## src/rtl/mem_arbiter.sv

```systemverilog
// Two-cycle (ACC, CAP) arbiter sharing one RAM port between an edge-detected CPU strobe bus
// and a level req/ack DMA port. Define ARB_ROUND_ROBIN_EN for alternating priority on contention.
module mem_arbiter (
   input  logic        iClk,
   input  logic        iRst,
   input  logic [19:0] iCpuAddr,
   input  logic [7:0]  iCpuDataW,
   input  logic        iCpuMemR,
   input  logic        iCpuMemW,
   output logic [7:0]  oCpuDataR,
   input  logic        iDmaReq,
   input  logic        iDmaWe,
   input  logic [19:0] iDmaAddr,
   input  logic [7:0]  iDmaDataW,
   output logic        oDmaAck,
   output logic [7:0]  oDmaDataR,
   output logic [19:0] oRamAddr,
   output logic [7:0]  oRamDataW,
   output logic        oRamR,
   output logic        oRamW,
   input  logic [7:0]  iRamDataR,
   output logic        oBusy,
   output logic [1:0]  oDbgState,
   output logic        oDbgLastDma
);

   // DMA handshake: iDmaReq is a level sampled only in IDLE (dropping it earlier withdraws it);
   // each granted access returns exactly one oDmaAck pulse in its CAP cycle.
   typedef enum logic [1:0] {IDLE = 2'd0, ACC = 2'd1, CAP = 2'd2} state_t;
   typedef enum logic {OWN_CPU = 1'b0, OWN_DMA = 1'b1} owner_t;

   state_t      state_q, state_d;
   owner_t      owner_q, owner_d;
   owner_t      last_owner_q, last_owner_d;
   logic        armed_q;
   logic        prev_w_q, prev_r_q;
   logic        cpu_pend_q, cpu_pend_d;
   logic [19:0] cpu_addr_q, cpu_addr_d;
   logic [7:0]  cpu_data_q, cpu_data_d;
   logic        cpu_we_q, cpu_we_d;
   logic        acc_we_q, acc_we_d;
   logic [19:0] ram_addr_q, ram_addr_d;
   logic [7:0]  ram_data_q, ram_data_d;
   logic        ram_r_q, ram_r_d;
   logic        ram_w_q, ram_w_d;
   logic        dma_ack_q, dma_ack_d;
   logic [7:0]  cpu_rdata_q, cpu_rdata_d;
   logic [7:0]  dma_rdata_q, dma_rdata_d;

   logic        rise_w, rise_r, cpu_edge, cpu_req, grant_dma;

   // armed_q masks the first cycle after reset so a strobe already high is not seen as an edge.
   assign rise_w   = armed_q & iCpuMemW & ~prev_w_q;
   assign rise_r   = armed_q & iCpuMemR & ~prev_r_q;
   assign cpu_edge = (rise_w | rise_r) & ~cpu_pend_q;
   assign cpu_req  = cpu_pend_q | cpu_edge;

   always_comb begin
      grant_dma = 1'b0;
      if (iDmaReq) begin
         if (!cpu_req) begin
            grant_dma = 1'b1;
         end
`ifdef ARB_ROUND_ROBIN_EN
         else begin
            grant_dma = (last_owner_q == OWN_CPU);
         end
`endif
      end
   end

   always_ff @(posedge iClk) begin
      if (iRst) begin
         state_q <= IDLE;
      end else begin
         state_q <= state_d;
      end
   end

   always_comb begin
      state_d      = state_q;
      owner_d      = owner_q;
      last_owner_d = last_owner_q;
      cpu_pend_d   = cpu_pend_q;
      cpu_addr_d   = cpu_addr_q;
      cpu_data_d   = cpu_data_q;
      cpu_we_d     = cpu_we_q;
      acc_we_d     = acc_we_q;
      ram_addr_d   = ram_addr_q;
      ram_data_d   = ram_data_q;
      ram_r_d      = 1'b0;
      ram_w_d      = 1'b0;
      dma_ack_d    = 1'b0;
      cpu_rdata_d  = cpu_rdata_q;
      dma_rdata_d  = dma_rdata_q;

      // Write wins when both strobes rise together.
      if (cpu_edge) begin
         cpu_pend_d = 1'b1;
         cpu_addr_d = iCpuAddr;
         cpu_data_d = iCpuDataW;
         cpu_we_d   = rise_w;
      end

      case (state_q)
         IDLE: begin
            if (cpu_req || iDmaReq) begin
               state_d = ACC;
               if (grant_dma) begin
                  owner_d    = OWN_DMA;
                  ram_addr_d = iDmaAddr;
                  ram_data_d = iDmaDataW;
                  acc_we_d   = iDmaWe;
               end else begin
                  owner_d    = OWN_CPU;
                  ram_addr_d = cpu_addr_d;
                  ram_data_d = cpu_data_d;
                  acc_we_d   = cpu_we_d;
               end
               last_owner_d = owner_d;
               ram_w_d      = acc_we_d;
               ram_r_d      = ~acc_we_d;
            end
         end
         ACC: begin
            state_d   = CAP;
            dma_ack_d = (owner_q == OWN_DMA);
         end
         CAP: begin
            state_d = IDLE;
            if (!acc_we_q) begin
               if (owner_q == OWN_DMA) begin
                  dma_rdata_d = iRamDataR;
               end else begin
                  cpu_rdata_d = iRamDataR;
               end
            end
            if (owner_q == OWN_CPU) begin
               cpu_pend_d = 1'b0;
            end
         end
         default: begin
            state_d = IDLE;
         end
      endcase
   end

   always_ff @(posedge iClk) begin
      if (iRst) begin
         owner_q      <= OWN_CPU;
         last_owner_q <= OWN_CPU;
         armed_q      <= 1'b0;
         prev_w_q     <= 1'b0;
         prev_r_q     <= 1'b0;
         cpu_pend_q   <= 1'b0;
         cpu_addr_q   <= '0;
         cpu_data_q   <= '0;
         cpu_we_q     <= 1'b0;
         acc_we_q     <= 1'b0;
         ram_addr_q   <= '0;
         ram_data_q   <= '0;
         ram_r_q      <= 1'b0;
         ram_w_q      <= 1'b0;
         dma_ack_q    <= 1'b0;
         cpu_rdata_q  <= '0;
         dma_rdata_q  <= '0;
      end else begin
         owner_q      <= owner_d;
         last_owner_q <= last_owner_d;
         armed_q      <= 1'b1;
         prev_w_q     <= iCpuMemW;
         prev_r_q     <= iCpuMemR;
         cpu_pend_q   <= cpu_pend_d;
         cpu_addr_q   <= cpu_addr_d;
         cpu_data_q   <= cpu_data_d;
         cpu_we_q     <= cpu_we_d;
         acc_we_q     <= acc_we_d;
         ram_addr_q   <= ram_addr_d;
         ram_data_q   <= ram_data_d;
         ram_r_q      <= ram_r_d;
         ram_w_q      <= ram_w_d;
         dma_ack_q    <= dma_ack_d;
         cpu_rdata_q  <= cpu_rdata_d;
         dma_rdata_q  <= dma_rdata_d;
      end
   end

   assign oRamAddr    = ram_addr_q;
   assign oRamDataW   = ram_data_q;
   assign oRamR       = ram_r_q;
   assign oRamW       = ram_w_q;
   assign oDmaAck     = dma_ack_q;
   assign oCpuDataR   = cpu_rdata_q;
   // RAM data is forwarded during the ack cycle so oDmaDataR is already valid alongside oDmaAck.
   assign oDmaDataR   = (state_q == CAP && owner_q == OWN_DMA && !acc_we_q) ? iRamDataR : dma_rdata_q;
   assign oBusy       = (state_q != IDLE);
   assign oDbgState   = state_q;
   assign oDbgLastDma = (last_owner_q == OWN_DMA);

endmodule
```

## config.mk

```make
export PLATFORM = asap7
export DESIGN_NAME = mem_arbiter
export DESIGN_NICKNAME = d
export VERILOG_FILES = /design/src/rtl/mem_arbiter.sv
export SDC_FILE = /design/constraint.sdc
export NUM_CORES = 1
export LEC_CHECK = 0
export BUFFER_PORTS_ARGS = -buffer_cell BUFx2_ASAP7_75t_R
export CORE_MARGIN = 1
export CORE_UTILIZATION = 50
export CORNER = TC
export DETAILED_ROUTE_END_ITERATION = 6
export GPL_ROUTABILITY_DRIVEN = 0
export GPL_TIMING_DRIVEN = 0
export PLACE_DENSITY_LB_ADDON = 0.3
export SLEW_MARGIN = 20
export SYNTH_ARGS = -nofsm -noshare
export SYNTH_HDL_FRONTEND = slang
export SYNTH_SLANG_ARGS = --single-unit
```

## constraint.sdc

```tcl
# times in ps, capacitances in fF
create_clock -name iClk -period 320 [get_ports iClk]
set_clock_uncertainty 10 [all_clocks]
set_input_delay 48 -clock iClk [delete_from_list [all_inputs] [get_ports iClk]]
set_output_delay 48 -clock iClk [all_outputs]
set_load 2 [all_outputs]
```

==> results.cfg <==
[critical_path]
cp-endpoint = oDmaDataR[7]
start_kind = register
cp.arrival_ps = 276
crit-reg2reg-launch = armed_q$_DFF_P_
r2r_cells = 6
crit_type = register to primary output
crit_fanout = 7
r2r_slack_ps = 53
rr_endpoint = oRamDataW[6]$_SDFFE_PP0P_
crit_path_start = acc_we_q$_SDFFE_PP0P_
required_ps = 262
endpoint_kind = primary output

[cts]
cts_buffer_depth = 2
clock_latency_ps = 65
tritoncts = done
path_clk_slew_ps = 36
clock-sinks = 84
numCtsBuffers = 9
cts-root-buf = BUFx2
cts_max_level = 3

[logic_synthesis]
synth.largest_area_cell = DFFHQNx1
synthFlopType = DFFHQNx1
yosys_warnings = 1
synth_top_area_share_pct = 43.27
ys_seq_area_share_pct = 43.27
netlist_top_cells_count = DFFHQNx1, INVx1, OA21x2
syn_area_per_cell_um2 = 0.1287
postSynthCellCount = 440
ys_ff_latch = 84
synthesis.area_um2 = 56.61
synth.most_common_cell = DFFHQNx1
ys_async_sr_fraction_pct = 0
synth_cell_types = 25
ys_top_cells_by_area = DFFHQNx1, AO221x1, OA21x2
synth_fp_nets = 510

[layout]
syn_to_final_growth_pct = 25.24
fill_cells = 600
drive_gt1_share_pct = 53.72
diodes = 0
nNetsFinal = 660

[drt]
vias_per_cell = 6.799
drt-initial-drc-count = 96
drc = 0
top_layer = M5
wl_per_cell_um = 1.879
wl_m3_um = 599
wirelength_um = 1259
wl_m4_um = 121
wl_m2_um = 470
drt.antenna.violating_nets = 0
dr.pass1.iters = 4
vias = 4555

[status]
violations = setup timing
status = complete, but fails checks

[die]
start_util_pct = 50.80
die_h_um = 12.64
core_um2 = 111.5
dieArea_um2 = 159.8
num_rows = 39
ios = 121
die_x_um = 12.64

[global_routing]
grt_max_degree = 12
grt-ovfl-total = 0
grt_pass1_wl_um = 1996
gr-usage-all-layers_pct = 9.551
grt_pass1_vias = 4368

[run]
max_cap_violations = 0

[sta]
setup_viol = 8
hold_slack_ps = 6.017
max_freq_ghz = 2.994
hold_violations = 0
drv_slew = 0
fin_crit_sh_pct = 104.4
fin_ws_ps = -14.02
rsz0062_at_grt = true
relSlewSlack_pct = 86.15
period_needed_ps = 334.0
tightest_slew_ps = 44.31

[power]
irDropWorstVdd_v = 0.004812
p_per_area_nw_per_um2 = 9426
p_leak_nw = 66.77

[place]
io_buffers = 120
dpl_worst_slack_ps = 30.93
dpl.hpwl_um = 932.1

[hold_path]
hold_path_class = primary input to register
-- stage by stage --
step                std cells  util (%)  power (mW)  setup TNS [ps]  cell area [um^2]
floorplan                 440         -      0.4903               0             56.61
global placement          638     60.69      0.5394               0             67.64
detailed placement        638     60.69      0.5412               0             67.64
CTS                       670     63.25      0.6695          -111.5             70.49
global route              670     63.62      0.6887          -199.1             70.90
finish                    670     63.62      0.6683          -97.96             70.90
-- layout by cell type, fill, tap and decap left out, types with 7 or more instances in the layout --
master | synthesis | final
OA21x2 | 37 | 37
AO221x1 | 29 | 29
OA211x2 | 16 | 16
AND4x1 | 29 | 29
BUFx2 | 25 | 162
DFFHQNx1 | 84 | 84
OR2x2 | 28 | 28
NAND2x2 | 0 | 7
NAND2x1 | 19 | 12
BUFx6f | 7 | 12
BUFx3 | 6 | 16
AO32x1 | 29 | 29
AND2x2 | 32 | 32
INVx1 | 74 | 73
-- where the power goes --
group | internal (mW) | leakage (nW) | switching (mW)
Clock | 0.0405 | 0.887 | 0.0952
Combinational | 0.0918 | 47.2 | 0.0872
Sequential | 0.345 | 18.7 | 0.00883
-- flip-flops by register name, summed over array words and instances (netlist names), 2 cells and up --
name,count
oDbgState,2
oCpuDataR,8
oRamAddr,20
cpu_addr_q,20
cpu_data_q,8
oRamDataW,8
dma_rdata_q,8
-- worst max-delay path: stages (launching register included) --
cell and delay [ps]:
DFFHQNx1 60, INVx2 11, OR4x1 52, BUFx6f 31, NAND2x2 15, OA21x2 24, BUFx6f 16
-- kinds of logic after synthesis --
kind of cell	share of synthesized area, %
simple gates	19.21
compound gates	25.03
flops	43.27
buf+inv	12.49
-- worst min path at each step --
stage / end / cells after the start / start / slack [ps]
after floorplan: prev_r_q$_SDFF_PP0_ / 1 / iCpuMemR / 44
after global placement: oRamAddr[11]$_SDFFE_PP0P_ / 2 / oRamAddr[11]$_SDFFE_PP0P_ / 53
after global routing: cpu_addr_q[0]$_SDFF_PP0_ / 3 / iCpuAddr[0] / 0.1
final: oRamDataW[1]$_SDFFE_PP0P_ / 3 / iDmaDataW[1] / 6
after detailed placement: oRamAddr[14]$_SDFFE_PP0P_ / 2 / oRamAddr[14]$_SDFFE_PP0P_ / 53
after CTS: oRamR$_SDFF_PP0_ / 3 / iDmaReq / 2
-- what timing repair did --
| item | 4_1_cts | 5_1_grt |
|---|---|---|
| gates resized for setup | 15 | 8 |
| hold endpoints to repair | 18 | 1 |
| hold buffers | 12 | 1 |
| setup endpoints to repair | 8 | 8 |
| setup buffers | 7 | 0 |
| pin swaps | 3 | 4 |
-- metal layers --
| metal | GRT usage, % | vias up |
|---|---|---|
| M6 | 0 | 0 |
| M2 | 20.67 | 2333 |
| M3 | 18.93 | 316 |
| M1 | - | 1826 |
| M5 | 4.307 | 0 |
| M4 | 3.009 | 80 |
| M7 | 0 | - |
-- cell type report --
type | count | area [um^2] | share of cell area (%)
buffer | 39 | 3.587 | 5.059
sequential | 84 | 24.49 | 34.55
tap | 78 | 2.274 | 3.208
clock buffer | 13 | 0.9477 | 1.337
timing repair buffer | 140 | 10.66 | 15.03
inverter | 78 | 3.485 | 4.915
multi-input combinational | 238 | 25.46 | 35.90
Power figures use the tool's default switching activity.
